$ cat src/rtl/cont_assign_pkg.sv
// Shared types and widths for the cont_assign characterization sequencer.
package cont_assign_pkg;

    localparam int VEC_W = 3;
    localparam int RES_W = 4;

    typedef enum logic [2:0] {
        IDLE,
        APPLY,
        DWELL,
        CAPTURE,
        DONE
    } state_t;

endpackage

$ cat src/rtl/cont_assign_pat_ram.sv
// Pattern table: DEPTH slots of {vec, dwell}, one write port, one asynchronous read port.
module cont_assign_pat_ram
    import cont_assign_pkg::*;
#(
    parameter int DEPTH   = 8,
    parameter int DWELL_W = 4
) (
    input  logic                       clk,
    input  logic                       rst_n,
    input  logic                       we,
    input  logic [$clog2(DEPTH)-1:0]   waddr,
    input  logic [VEC_W-1:0]           wvec,
    input  logic [DWELL_W-1:0]         wdwell,
    input  logic [$clog2(DEPTH)-1:0]   raddr,
    output logic [VEC_W-1:0]           rvec,
    output logic [DWELL_W-1:0]         rdwell
);

    logic [VEC_W-1:0]   vec_q   [DEPTH];
    logic [VEC_W-1:0]   vec_d   [DEPTH];
    logic [DWELL_W-1:0] dwell_q [DEPTH];
    logic [DWELL_W-1:0] dwell_d [DEPTH];

    always_comb begin
        vec_d   = vec_q;
        dwell_d = dwell_q;
        if (we) begin
            vec_d[waddr]   = wvec;
            dwell_d[waddr] = wdwell;
        end
    end

    always_ff @(posedge clk or negedge rst_n) begin
        if (!rst_n) begin
            for (int i = 0; i < DEPTH; i++) begin
                vec_q[i]   <= '0;
                dwell_q[i] <= '0;
            end
        end else begin
            vec_q   <= vec_d;
            dwell_q <= dwell_d;
        end
    end

    assign rvec   = vec_q[raddr];
    assign rdwell = dwell_q[raddr];

endmodule

$ cat src/rtl/cont_assign_seq.sv
// Sequencer that steps the logic unit through programmed vectors, holding each for a
// programmable dwell and streaming the captured {w,x,y,z} response with its step index.
module cont_assign_seq
    import cont_assign_pkg::*;
#(
    parameter int DEPTH   = 8,
    parameter int DWELL_W = 4
) (
    input  logic                       clk,
    input  logic                       rst_n,
    input  logic                       cfg_we,
    input  logic [$clog2(DEPTH)-1:0]   cfg_addr,
    input  logic [VEC_W-1:0]           cfg_vec,
    input  logic [DWELL_W-1:0]         cfg_dwell,
    input  logic                       start,
    input  logic [$clog2(DEPTH):0]     num_steps,
    input  logic                       abort,
    output logic                       a,
    output logic                       b,
    output logic                       c,
    input  logic                       w,
    input  logic                       x,
    input  logic                       y,
    input  logic                       z,
    output logic                       busy,
    output logic                       done,
    output logic                       res_valid,
    output logic [$clog2(DEPTH)-1:0]   res_idx,
    output logic [RES_W-1:0]           res_data
);

    localparam int AW = $clog2(DEPTH);
    localparam logic [AW:0] DEPTH_N = (AW + 1)'(DEPTH);

    state_t             state_q, state_d;
    logic [VEC_W-1:0]   vec_q, vec_d;
    logic [AW-1:0]      idx_q, idx_d;
    logic [AW:0]        n_q, n_d;
    logic [DWELL_W-1:0] cnt_q, cnt_d;
    logic               res_valid_q, res_valid_d;
    logic [AW-1:0]      res_idx_q, res_idx_d;
    logic [RES_W-1:0]   res_data_q, res_data_d;

    logic               ram_we;
    logic [AW-1:0]      rd_addr;
    logic [VEC_W-1:0]   rd_vec;
    logic [DWELL_W-1:0] rd_dwell;
    logic               run_req;
    logic               last_step;
    logic               aborting;

    function automatic logic [AW:0] clamp_steps(input logic [AW:0] req);
        return (req > DEPTH_N) ? DEPTH_N : req;
    endfunction

    // The table is frozen while a run is in progress.
    assign ram_we    = cfg_we && (state_q == IDLE);
    assign run_req   = start && (num_steps != '0);
    assign last_step = ({1'b0, idx_q} == (n_q - (AW + 1)'(1)));
    assign aborting  = abort && (state_q != IDLE);

    // The single read port serves slot 0 at start, the next slot in CAPTURE, else the current one.
    always_comb begin
        rd_addr = idx_q;
        if (state_q == IDLE) begin
            rd_addr = '0;
        end else if (state_q == CAPTURE) begin
            rd_addr = idx_q + AW'(1);
        end
    end

    cont_assign_pat_ram #(
        .DEPTH   (DEPTH),
        .DWELL_W (DWELL_W)
    ) u_pat_ram (
        .clk    (clk),
        .rst_n  (rst_n),
        .we     (ram_we),
        .waddr  (cfg_addr),
        .wvec   (cfg_vec),
        .wdwell (cfg_dwell),
        .raddr  (rd_addr),
        .rvec   (rd_vec),
        .rdwell (rd_dwell)
    );

    always_ff @(posedge clk or negedge rst_n) begin
        if (!rst_n) begin
            state_q <= IDLE;
        end else begin
            state_q <= state_d;
        end
    end

    always_comb begin
        state_d = state_q;
        if (aborting) begin
            state_d = IDLE;
        end else begin
            case (state_q)
                IDLE:    if (run_req) state_d = APPLY;
                APPLY:   state_d = DWELL;
                DWELL:   if (cnt_q == '0) state_d = CAPTURE;
                CAPTURE: state_d = last_step ? DONE : APPLY;
                DONE:    state_d = IDLE;
                default: state_d = IDLE;
            endcase
        end
    end

    always_comb begin
        vec_d       = vec_q;
        idx_d       = idx_q;
        n_d         = n_q;
        cnt_d       = cnt_q;
        res_valid_d = 1'b0;
        res_idx_d   = res_idx_q;
        res_data_d  = res_data_q;
        case (state_q)
            IDLE: begin
                vec_d = '0;
                if (run_req) begin
                    n_d   = clamp_steps(num_steps);
                    idx_d = '0;
                    // A same-cycle write to slot 0 must be seen by this run.
                    vec_d = (cfg_we && (cfg_addr == '0)) ? cfg_vec : rd_vec;
                end
            end
            APPLY: cnt_d = rd_dwell;
            DWELL: if (cnt_q != '0) cnt_d = cnt_q - DWELL_W'(1);
            CAPTURE: begin
                res_data_d  = {w, x, y, z};
                res_idx_d   = idx_q;
                res_valid_d = 1'b1;
                if (last_step) begin
                    vec_d = '0;
                end else begin
                    idx_d = idx_q + AW'(1);
                    vec_d = rd_vec;
                end
            end
            DONE:    vec_d = '0;
            default: vec_d = '0;
        endcase
        if (aborting) begin
            vec_d       = '0;
            idx_d       = idx_q;
            cnt_d       = cnt_q;
            res_valid_d = 1'b0;
            res_idx_d   = res_idx_q;
            res_data_d  = res_data_q;
        end
    end

    always_ff @(posedge clk or negedge rst_n) begin
        if (!rst_n) begin
            vec_q       <= '0;
            idx_q       <= '0;
            n_q         <= '0;
            cnt_q       <= '0;
            res_valid_q <= 1'b0;
            res_idx_q   <= '0;
            res_data_q  <= '0;
        end else begin
            vec_q       <= vec_d;
            idx_q       <= idx_d;
            n_q         <= n_d;
            cnt_q       <= cnt_d;
            res_valid_q <= res_valid_d;
            res_idx_q   <= res_idx_d;
            res_data_q  <= res_data_d;
        end
    end

    always_comb begin
        busy      = (state_q != IDLE);
        done      = (state_q == DONE);
        {a, b, c} = vec_q;
        res_valid = res_valid_q;
        res_idx   = res_idx_q;
        res_data  = res_data_q;
    end

endmodule

$ cat config.mk
export PLATFORM = asap7
export DESIGN_NAME = cont_assign_seq
export DESIGN_NICKNAME = d
export VERILOG_FILES = /design/src/rtl/cont_assign_pkg.sv /design/src/rtl/cont_assign_pat_ram.sv /design/src/rtl/cont_assign_seq.sv
export SDC_FILE = /design/constraint.sdc
export NUM_CORES = 1
export LEC_CHECK = 0
export ABC_CLOCK_PERIOD_IN_PS = 298
export BUFFER_PORTS_ARGS = -buffer_cell BUFx2_ASAP7_75t_R
export CAP_MARGIN = 20
export CORE_UTILIZATION = 53
export CORNER = BC
export CTS_CLUSTER_DIAMETER = 15
export DETAILED_ROUTE_END_ITERATION = 8
export PLACE_DENSITY = 0.73
export SYNTH_ARGS = -nofsm -noshare
export SYNTH_HDL_FRONTEND = slang
export SYNTH_SLANG_ARGS = --single-unit
export TNS_END_PERCENT = 50
$ cat constraint.sdc
# times in ps, capacitances in fF
create_clock -name clk -period 298 [get_ports clk]
set_input_delay 14.9 -clock clk [delete_from_list [all_inputs] [get_ports clk]]
set_output_delay 14.9 -clock clk [all_outputs]
set_load 1 [all_outputs]
==> results of run 1 <==
[metal layers]
layer  wire length (um)  vias to the layer above  global-route usage, %
M1                    -                     1964                      -
M2                  557                     2883                  24.60
M3                  733                      364                  20.24
M4                  165                       35                  2.473
M5                   46                        0                  3.532
M6                    0                        0                      0
M7                    0                        -                      0
[state kept, by name, summed over array words and instances, names as in the netlist]
register,cells
res_valid,1
state_q,3
res_data,4
res_idx,3
n_q,4
u_pat_ram.dwell_q,32
u_pat_ram.vec_q,24
idx_q,3
cnt_q,4
vec_q,3
[worst max-delay path by stage]
stage,startpoint,endpoint,cells past startpoint
finish,state_q[0],vec_q[0],7
CTS,state_q[0],vec_q[0],7
global route,state_q[0],vec_q[0],7
floorplan,state_q[1],vec_q[0],9
global placement,state_q[0],vec_q[1],7
detailed placement,state_q[0],vec_q[0],7
[synth_stat cells, types with 6 or more instances]
cell and number:
NAND2x1 22, BUFx2 22, OA222x2 13, OA21x2 31
OR4x1 6, NOR2x1 49, OAI21x1 6, AND3x1 27
AND2x2 36, DFFASRHQNx1 81, INVx1 33, OA211x2 13
OR3x1 10, OR2x2 11, AO21x1 88
[logic make-up (layout without fill, tap and decap cells)]
| kind of cell | Yosys count | in the layout |
|---|---|---|
| flip-flops | 81 | 81 |
| XOR/XNOR | 3 | 3 |
| adder cells (fa/ha/maj) | 3 | 3 |
| AO/OA/AOI/OAI | 174 | 174 |
| buffers and inverters | 67 | 137 |
| AND/OR/NAND/NOR | 171 | 171 |
| other | 1 | 81 |
[cells in the final DEF (no fill, tap or decap), types with 2 or more instances in the layout]
cell,Yosys,layout
AND2x2,36,36
AND3x1,27,27
AND4x1,2,2
AO21x1,88,88
AO221x1,5,5
AO32x1,3,3
AOI21x1,5,5
AOI221x1,3,3
AOI22x1,2,2
BUFx12,0,2
BUFx2,22,77
BUFx3,3,7
BUFx4,0,9
DFFASRHQNx1,81,81
INVx1,33,33
INVx2,2,2
INVx3,1,2
INVx4,1,2
MAJx2,3,3
NAND2x1,22,22
NOR2x1,49,49
OA211x2,13,13
OA21x2,31,31
OA222x2,13,13
OA22x2,3,3
OAI21x1,6,6
OR2x2,11,11
OR3x1,10,10
OR4x1,6,6
TIEHIx1,1,81
XNOR2x2,3,3
[through the flow]
stage               setup slack, ps  instances
floorplan                     71.28        580
global placement              38.29        677
detailed placement            35.10        677
CTS                           31.44        728
global route                  22.72        734
finish                        28.03        734
[worst reg2reg max path, stage delays in order, from the launching register on]
cell and delay (ps):
DFFASRHQNx1 74, AND3x4 40, AND3x1 46, AND4x1 38
NAND2x1 8, OA211x2 26, OA21x2 14, AOI22x1 10
[final cells by class]
class	instances	area (um^2)
Fill cell	710	48.16
Multi-Input combinational cell	351	35.05
Sequential cell	81	30.71
Timing Repair Buffer	85	6.371
Tie cell	81	3.543
Tap cell	84	2.449
Inverter	37	1.720
Clock buffer	12	1.560
Clock inverter	3	0.2624
[power breakdown]
group,internal (uW),switching (uW)
Clock,139,144
Combinational,615,442
Sequential,689,199
[timing repair]
action | 4_1_cts | 5_1_grt
hold buffers | 36 | 6
setup endpoints to repair | 0 | 0
endpoints found under the hold margin | 97 | 18
==> summary.md, run 1 <==
| Metric | Value |
|---|---|
| PnR Total Power | about 2200 uW |
| Post-CTS sizing | 0 |
| Max-cap violations | 0 |
| Syn Area/Cell | 0.1402 um^2 |
| FF+latch count, synth | 81 |
| Worst endpoint required time | about 330 ps |
| Initial Utilization | 54.01% |
| Final hold slack | 2.617 ps |
| Cell row count | 42 |
| Grt total ovfl | 0 |
| Simple-gate share of the synthesized area | between 20% and 30% |
| Remaining antenna violation count after routing | 0 |
| Leakage | between 0.04 and 0.05 uW |
| Nets@finish | around 670 |
| DRC errors left | 0 |
| Post-route setup TNS | 0 ps |
| Final slew viol count | 0 |
| Die width | approximately 14 um |
| CP Class | register to register |
| Skew-Pair Late Insertion Delay | about 48 ps |
| Vias after detailed routing | between 5k and 6k |
| Die H | around 14 um |
| CTS Root Cell | BUFx4 |
| Diodes inserted | 0 |
| Crit path largest cell delay | ~74 ps |
| Post-layout min period | approximately 270 ps |
| First-pass DRT Iterations | 4 |
| Vias in the first global route | about 4.7k |
| Reg2reg path depth | 7 |
| Critical Path Sink Type | register |
| Routed len/inst | 2.046 um |
| I/O Buffers | 35 |
| CTS sink cnt | between 80 and 90 |
| Initial DRC Count | 148 |
| Largest net degree at the start of global routing | 50 |
| Reg clk slew, reported paths | between 15 and 20 ps |
| RSZ-0062 raised after global routing | false |
| Yosys warns | 1 |
| R2R Setup Slk | around 28 ps |
| Min-delay worst type | input port to register |
| Share of layout cells above drive strength 1 | between 30% and 40% |
| Hold Startpoint | w |
| Post-synthesis compound-gate area fraction | 26.58% |
| Pwr Density | about 27000 nW/um^2 |
| Seq/Total Area, Yosys | about 44% |
| Depth of the CTS H-tree | 3 |
| Hpwl dp | 1.082 mm |
| Post-synth top area cell | DFFASRHQNx1 |
| Synth Cell Area | between 70 and 80 um^2 |
| # IOs | 36 |
| Placer Congestion | slightly below 0.6 |
| Area delta synth->final | 16.47% |
| Die ar. | ~180 um^2 |
| Critical path buffer and inverter count | 0 |
| Crit path DAT | a little over 300 ps |
| Peak supply drop | 0.007929 V |
| Worst Hold Depth | 4 |
| DP Area | ~77 um^2 |
| Final instance area | ~82 um^2 |
| Post-route clock period utilization | between 90 and 100% |
| WHS Endpoint | res_data[3] |
| Cts bufs inserted | 9 |
| Critical path startpoint category | register |
| Slew margin rel. | between 60 and 70% |
| GRT Total Usage | between 10% and 20% |
| Fin. Hold Viols | 0 |
| Synth top area cells | DFFASRHQNx1 44%, AO21x1 11%, NOR2x1 6.1% |
| CP Max Fanout | 11 |
| Adder-Cell Fraction of Synth Area | 0.5614% |
| Post-synthesis xor/xnor area fraction | less than 1% |
| Synth Instances | 500 |
| Final Setup Violations | 0 |
| Max clock buf depth | 2 |
| Main combinational cell family by area after synthesis | compound AO/OA/AOI/OAI gates |
| Worst slew pin tran | between 100 and 150 ps |
| Vias per cell | between 7 and 8 |
| Global-route wire length before repair | 2.349 mm |
| Setup Buffers After CTS | 0 |
| Yosys cell types | 40 |
| CP delay by family, top | simple AND/OR/NAND/NOR gates |
| R2R Path End | vec_q[0] |
| Skew final | 2.945 ps |
| Drt total wl | between 1.5 and 2 mm |
| Status | completed |
| CTS tree | built |
| Post-layout util | a little over three fifths |
| Core Region | around 130 um^2 |
| Max frequency | 3704 MHz |
| CP cell instances | AND3x4 -> AND3x1 -> AND4x1 -> NAND2x1 -> OA211x2 -> OA21x2 -> AOI22x1 |
| Post-synth top area share | between 40% and 50% |
| Worst R2R Start | state_q[0] |
| Slowest cell on crit path | DFFASRHQNx1 |
| Top FF cell, synth | DFFASRHQNx1 |
| Async SR Flop Fraction | 100.0% |
(Power assumes the default switching activity.)
==> inputs of run 2 (changes only) <==
--- a/config.mk
+++ b/config.mk
@@ -12,7 +12,7 @@
 export CORNER = BC
 export CTS_CLUSTER_DIAMETER = 15
 export DETAILED_ROUTE_END_ITERATION = 8
-export PLACE_DENSITY = 0.73
+export PLACE_DENSITY_LB_ADDON = 0.08
 export SYNTH_ARGS = -nofsm -noshare
 export SYNTH_HDL_FRONTEND = slang
 export SYNTH_SLANG_ARGS = --single-unit
==> run 2 against run 1 <==
  * Flip-flop and latch count unchanged
  * Global-route usage up 0.25 points
  * Design area is 0.84% lower
  * Final cell count decreased by 1.2%
  * Clock skew grew 0.24 ps
  * Die area unchanged
  * Clock power is essentially flat
  * Largest cell class unchanged
  * Largest power group unchanged
  * Highest routed layer unchanged
==> summary.md, run 2 (synthesis results as in run 1) <==
| Metric | Value |
|---|---|
| GRT Total Usage | 10.58% (was 10.33%) |
| Initial Utilization | 54.01% (unchanged) |
| Area delta synth->final | 15.49% (was 16.47%) |
| Diodes inserted | 0 (unchanged) |
| Crit path DAT | 295 ps (was 305 ps) |
| Cts bufs inserted | 9 (unchanged) |
| Worst slew pin tran | 114.1 ps (was 116.4 ps) |
| Leakage | 0.04096 uW (was 0.04130 uW) |
| Sequential Power Share | 39.9% (was 39.8%) |
| Hpwl dp | 1.131 mm (was 1.082 mm) |
| Crit path largest cell delay | 71 ps (was 74 ps) |
| Worst endpoint required time | 334 ps (was 333 ps) |
| Routed len/inst | 2.109 um (was 2.046 um) |
| Sw Ratio | 34.97% (was 35.24%) |
| # hold bufs at CTS | 28 (was 36) |
| NetSw | 777.6 uW (was 785.0 uW) |
| Depth of the CTS H-tree | 3 (unchanged) |
| First-pass DRT Iterations | 4 (unchanged) |
| CP Max Fanout | 15 (was 11) |
| Setup Buffers After CTS | 0 (unchanged) |
| I/O Buffers | 35 (unchanged) |
| CP Class | register to register (unchanged) |
| Status | completed (unchanged) |
| CP dominant cell by count | OA211x2 |
| Slew margin rel. | 64.33% (was 63.61%) |
| Pre-CTS setup slack | 42.76 ps (was 35.10 ps) |
| Grt total ovfl | 0 (unchanged) |
| Final Setup Violations | 0 (unchanged) |
| DRC errors left | 0 (unchanged) |
| Die H | 13.50 um (unchanged) |
| Cell row count | 42 (unchanged) |
| Core Region | 129.8 um^2 (unchanged) |
| Skew final | 3.180 ps (was 2.945 ps) |
| RSZ-0062 raised after global routing | false (unchanged) |
| Critical path startpoint category | register (unchanged) |
| CTS Root Cell | BUFx4 (unchanged) |
| Peak supply drop | 0.007658 V (was 0.007929 V) |
| Initial DRC Count | 131 (was 148) |
| Int Pwr | 1446 uW (was 1442 uW) |
| Biggest register | u_pat_ram.dwell_q (unchanged) |
| Combinational share of power | 47.4% (was 47.5%) |
| Max clock buf depth | 2 (unchanged) |
| Max-cap violations | 0 (unchanged) |
| Reg clk slew, reported paths | 19 ps (about the same) |
| Placer Congestion | 0.5733 (was 0.5943) |
| Max frequency | 3863 MHz (was 3704 MHz) |
| # IOs | 36 (unchanged) |
| Pwr Density | 27460 nW/um^2 (was 27280 nW/um^2) |
| Final setup margin | 39.12 ps (was 28.03 ps) |
| Critical Path Sink Type | register (unchanged) |
| Largest net degree at the start of global routing | 46 (was 50) |
| Skew-Pair Late Insertion Delay | 48 ps (about the same) |
| Fin. Hold Viols | 0 (unchanged) |
| Min-delay worst type | input port to asynchronous set/reset pin (was input port to register) |
| Die ar. | 182.3 um^2 (unchanged) |
| Final slew viol count | 0 (unchanged) |
| CP cell instances | OR2x2 -> OR3x1 -> OA211x2 -> OA222x2 -> AO22x1 -> NOR3x1 -> OA211x2 (was AND3x4 -> AND3x1 -> AND4x1 -> NAND2x1 -> OA211x2 -> OA21x2 -> AOI22x1) |
| CTS tree | built (unchanged) |
| Filler cells | 703 (was 710) |
| Die width | 13.50 um (unchanged) |
| Vias after detailed routing | 5328 (was 5246) |
| Post-route setup TNS | 0 ps (unchanged) |
| Remaining antenna violation count after routing | 0 (unchanged) |
| Post-layout min period | 258.9 ps (was 270.0 ps) |
| Global-route wire length before repair | 2.402 mm (was 2.349 mm) |
| Top flop regs | u_pat_ram.dwell_q: 32 flops, u_pat_ram.vec_q: 24 flops (unchanged) |
| Commonest non-fill, non-tap cells in the layout | 88 x AO21x1, 81 x DFFASRHQNx1, 81 x TIEHIx1 (unchanged) |
| Clock network fraction of design power | 12.7% (about the same) |
| Post-route clock period utilization | 86.87% (was 90.59%) |
| Nets@finish | 659 (was 669) |
| Drt total wl | 1.529 mm (was 1.502 mm) |
| CTS sink cnt | 81 (unchanged) |
| Vias in the first global route | 4652 (was 4650) |
| Share of layout cells above drive strength 1 | 33.23% (was 34.15%) |
| Post-CTS sizing | 0 (unchanged) |
| Most common cell after layout, fill and taps aside | AO21x1 (unchanged) |
| Slowest cell on crit path | DFFASRHQNx1 (unchanged) |
| Max FFs per register | 32 (unchanged) |
| Vias per cell | 7.349 (was 7.147) |
-- run 2: cell types whose count changed in the layout (fill, tap and decap cells not counted) --
cell	delta
BUFx2	-8
BUFx3	+1
INVx4	-1
INVx5	-1
-- run 2: layout make-up --
type                    count  area [um^2]  share of cell area, %
multi-input cells         351        35.05                  43.28
clock buffers              15        1.779                  2.197
flip-flops and latches     81        30.71                  37.92
clock inverters             1      0.07290                0.09003
repair buffers             75        5.657                  6.986
inverters                  37        1.720                  2.125
well taps                  84        2.449                  3.025
tie cells                  81        3.543                  4.375
-- run 2: critical path: cells and delay by family, from the launching register on --
| family | cells | cell delay [ps] |
|---|---|---|
| compound gates | 4 | 113 |
| flops | 1 | 71 |
| simple gates | 3 | 58 |
-- run 2: through the flow --
stage                     utilization (%)  hold slack (ps)  total power (uW)  cell area (um^2)  cells
after floorplan                         -           -2.004              1803             73.61    580
after CTS                           62.21            1.188              2218             80.76    722
final                               62.38            1.752              2224             80.98    725
after detailed placement            59.21            30.14              1932             76.87    678
after global routing                62.38           0.8085              2294             80.98    725
after global placement              59.21            29.73              1920             76.87    678
-- run 2: path summary, 6_finish.rpt --
check	start	endpoint	slack, ps	cells after the start
setup / recovery	state_q[0]	cnt_q[1]	39	7
min in group clk	cfg_dwell[3]	u_pat_ram.dwell_q[11]	2	3
hold / removal	rst_n	u_pat_ram.dwell_q[11]	2	3
hold reg to reg	cnt_q[3]	cnt_q[3]	45	1
setup reg to reg	state_q[0]	cnt_q[1]	39	7
max in group asynchronous	rst_n	u_pat_ram.dwell_q[21]	228	4
-- run 2: per-layer routing --
metal  track usage [%]  up-vias  routed length (um)
M5               2.747        0                  29
M7                   0        -                   0
M4               2.142       34                 155
M1                   -     1945                   -
M6                   0        0                   0
M3               21.05      353                 745
M2               25.92     2996                 599
-- run 2: power groups by stage --
stage | clock [uW] | combinational, uW | sequential (uW)
floorplan | 0 | 959 | 844
global placement | 0 | 1030 | 894
detailed placement | 0 | 1040 | 895
CTS | 284 | 1050 | 884
global route | 297 | 1100 | 897
finish | 283 | 1050 | 886
==> inputs of run 3 (changes only) <==
--- a/config.mk
+++ b/config.mk
@@ -8,7 +8,7 @@
 export ABC_CLOCK_PERIOD_IN_PS = 298
 export BUFFER_PORTS_ARGS = -buffer_cell BUFx2_ASAP7_75t_R
 export CAP_MARGIN = 20
-export CORE_UTILIZATION = 53
+export CORE_UTILIZATION = 35
 export CORNER = BC
 export CTS_CLUSTER_DIAMETER = 15
 export DETAILED_ROUTE_END_ITERATION = 8
==> run 3 against run 2 <==
  * Register-to-register slack got worse by 14 ps
  * Core utilization decreased by 21 points
  * Critical path depth unchanged
  * First-iteration DRC count increased by 38%
  * Critical path type unchanged
  * Clock power decreased by 7.1%
  * Flip-flop and latch count unchanged
  * Via count decreased by 0.92%
  * Non-clock buffer count increased by 10
==> summary.md, run 3 (synthesis results as in run 1) <==
| Metric | Value |
|---|---|
| Slew margin rel. | 65.72% (was 64.33%) |
| Top flop regs | u_pat_ram.dwell_q: 32 flops, u_pat_ram.vec_q: 24 flops (unchanged) |
| Worst endpoint required time | 332 ps (was 334 ps) |
| Share of layout cells above drive strength 1 | 34.15% (was 33.23%) |
| Worst slew pin tran | 109.7 ps (was 114.1 ps) |
| Die ar. | 260.9 um^2 (was 182.3 um^2) |
| Initial Utilization | 35.43% (was 54.01%) |
| Crit path largest cell delay | 74 ps (was 71 ps) |
| Global-route wire length before repair | 2.602 mm (was 2.402 mm) |
| Peak supply drop | 0.004787 V (was 0.007658 V) |
| Critical path startpoint category | register (unchanged) |
| Die width | 16.15 um (was 13.50 um) |
| Register Area | 30.71 um^2 (unchanged) |
| Critical path buffer and inverter count | 1 (was 0) |
| Biggest register | u_pat_ram.dwell_q (unchanged) |
| Critical Path Sink Type | register (unchanged) |
| Nets@finish | 669 (was 659) |
| CTS sink cnt | 81 (unchanged) |
| Cts bufs inserted | 9 (unchanged) |
| PnR Total Power | 2227 uW (was 2224 uW) |
| Commonest non-fill, non-tap cells in the layout | 88 x AO21x1, 81 x DFFASRHQNx1, 81 x TIEHIx1 (unchanged) |
| Vias in the first global route | 4660 (was 4652) |
| Hold Startpoint | cfg_dwell[0] |
| Crit path DAT | 307 ps (was 295 ps) |
| Initial DRC Count | 181 (was 131) |
| Vias per cell | 7.001 (was 7.349) |
| First-pass DRT Iterations | 3 (was 4) |
| Slowest cell on crit path | DFFASRHQNx1 (unchanged) |
| Fin. Hold Viols | 0 (unchanged) |
| Post-route clock period utilization | 91.55% (was 86.87%) |
| Vias after detailed routing | 5279 (was 5328) |
| CP Class | register to register (unchanged) |
| Cell row count | 52 (was 42) |
| Remaining antenna violation count after routing | 0 (unchanged) |
| Largest net degree at the start of global routing | 54 (was 46) |
| Setup Buffers After CTS | 0 (unchanged) |
| Most common cell after layout, fill and taps aside | AO21x1 (unchanged) |
| # IOs | 36 (unchanged) |
| Hpwl dp | 1.197 mm (was 1.131 mm) |
| CP delay by family, top | simple AND/OR/NAND/NOR gates (was compound AO/OA/AOI/OAI gates) |
| Area delta synth->final | 17.01% (was 15.49%) |
| Core Region | 197.9 um^2 (was 129.8 um^2) |
| Worst setup path start | idx_q[0] (was state_q[0]) |
| Depth of the CTS H-tree | 3 (unchanged) |
| Skew-Pair Late Insertion Delay | 49 ps (was 48 ps) |
| GRT Total Usage | 8.005% (was 10.58%) |
| Worst R2R Start | idx_q[0] (was state_q[0]) |
| Leakage | 0.04098 uW (was 0.04096 uW) |
| Post-layout util | 41.46% (was 62.38%) |
| Grt total ovfl | 0 (unchanged) |
| Max frequency | 3665 MHz (was 3863 MHz) |
| CP cell instances | INVx1 -> OR3x2 -> AND2x4 -> AND3x1 -> OR4x1 -> OA211x2 -> AOI221x1 (was OR2x2 -> OR3x1 -> OA211x2 -> OA222x2 -> AO22x1 -> NOR3x1 -> OA211x2) |
| CP Max Fanout | 19 (was 15) |
| Skew final | 3.858 ps (was 3.180 ps) |
| Max-cap violations | 0 (unchanged) |
| Filler cells | 1026 (was 703) |
| Final instance area | 82.04 um^2 (was 80.98 um^2) |
| Post-layout min period | 272.8 ps (was 258.9 ps) |
| Final slew viol count | 0 (unchanged) |
| I/O Buffers | 35 (unchanged) |
| Pwr Density | 27140 nW/um^2 (was 27460 nW/um^2) |
| Status | completed (unchanged) |
| RSZ-0062 raised after global routing | false (unchanged) |
| Routed len/inst | 2.269 um (was 2.109 um) |
| Min-delay worst type | input port to register (was input port to asynchronous set/reset pin) |
| CTS Root Cell | BUFx4 (unchanged) |
| Final Setup Violations | 0 (unchanged) |
| Die H | 16.15 um (was 13.50 um) |
| DRC errors left | 0 (unchanged) |
| Diodes inserted | 0 (unchanged) |
| DP Area | 77.36 um^2 (was 76.87 um^2) |
| Post-route setup TNS | 0 ps (unchanged) |
| CTS tree | built (unchanged) |
| Max clock buf depth | 2 (unchanged) |
| Max FFs per register | 32 (unchanged) |
| Multi-input logic area | 35.05 um^2 (unchanged) |
| Placer Congestion | 0.5730 (was 0.5733) |
| Reg clk slew, reported paths | 20 ps (was 19 ps) |
| Drt total wl | 1.711 mm (was 1.529 mm) |
-- run 3: worst paths after layout --
kind                       slack, ps  cells past startpoint                    end
min                                2                      3   u_pat_ram.dwell_q[8]
max in group asynchronous        244                      5   u_pat_ram.dwell_q[5]
min reg2reg                       44                      1               cnt_q[3]
max                               25                      7               cnt_q[0]
min in group asynchronous         10                      5  u_pat_ram.dwell_q[15]
max reg2reg                       25                      7               cnt_q[0]
-- run 3: power breakdown --
part | internal (uW) | total [uW] | switching (uW)
logic | 623 | 1080 | 455
clock network | 122 | 263 | 141
registers | 688 | 886 | 198
-- run 3: per-layer routing --
metal | track usage, % | wire [um]
M2 | 20.48 | 749
M3 | 15.04 | 806
M4 | 1.883 | 125
M5 | 1.831 | 31
M6 | 0 | 0
M7 | 0 | 0
-- run 3: worst min-delay path, stage by stage --
cell    delay (ps)
BUFx2           10
BUFx2           20
AO21x1          19
-- run 3: metrics by stage --
step                std cells  worst slack [ps]  hold slack [ps]
finish                    754             25.17            1.934
detailed placement        697             36.26            29.93
floorplan                 580             71.28           -2.004
global placement          697             38.04            29.74
CTS                       752             31.44           0.2020
global route              754             21.61            1.096
-- run 3: final cells by class --
| type | instances | area share [%] |
|---|---|---|
| Multi-Input combinational cell | 351 | 42.72 |
| Sequential cell | 81 | 37.43 |
| Timing Repair Buffer | 85 | 7.766 |
| Tie cell | 81 | 4.318 |
| Tap cell | 104 | 3.696 |
| Inverter | 37 | 2.097 |
| Clock buffer | 13 | 1.795 |
| Clock inverter | 2 | 0.1777 |
-- run 3: what timing repair did --
item,CTS,global route
resized for setup,0,0
hold endpoints to repair,93,4
hold buffers,40,2
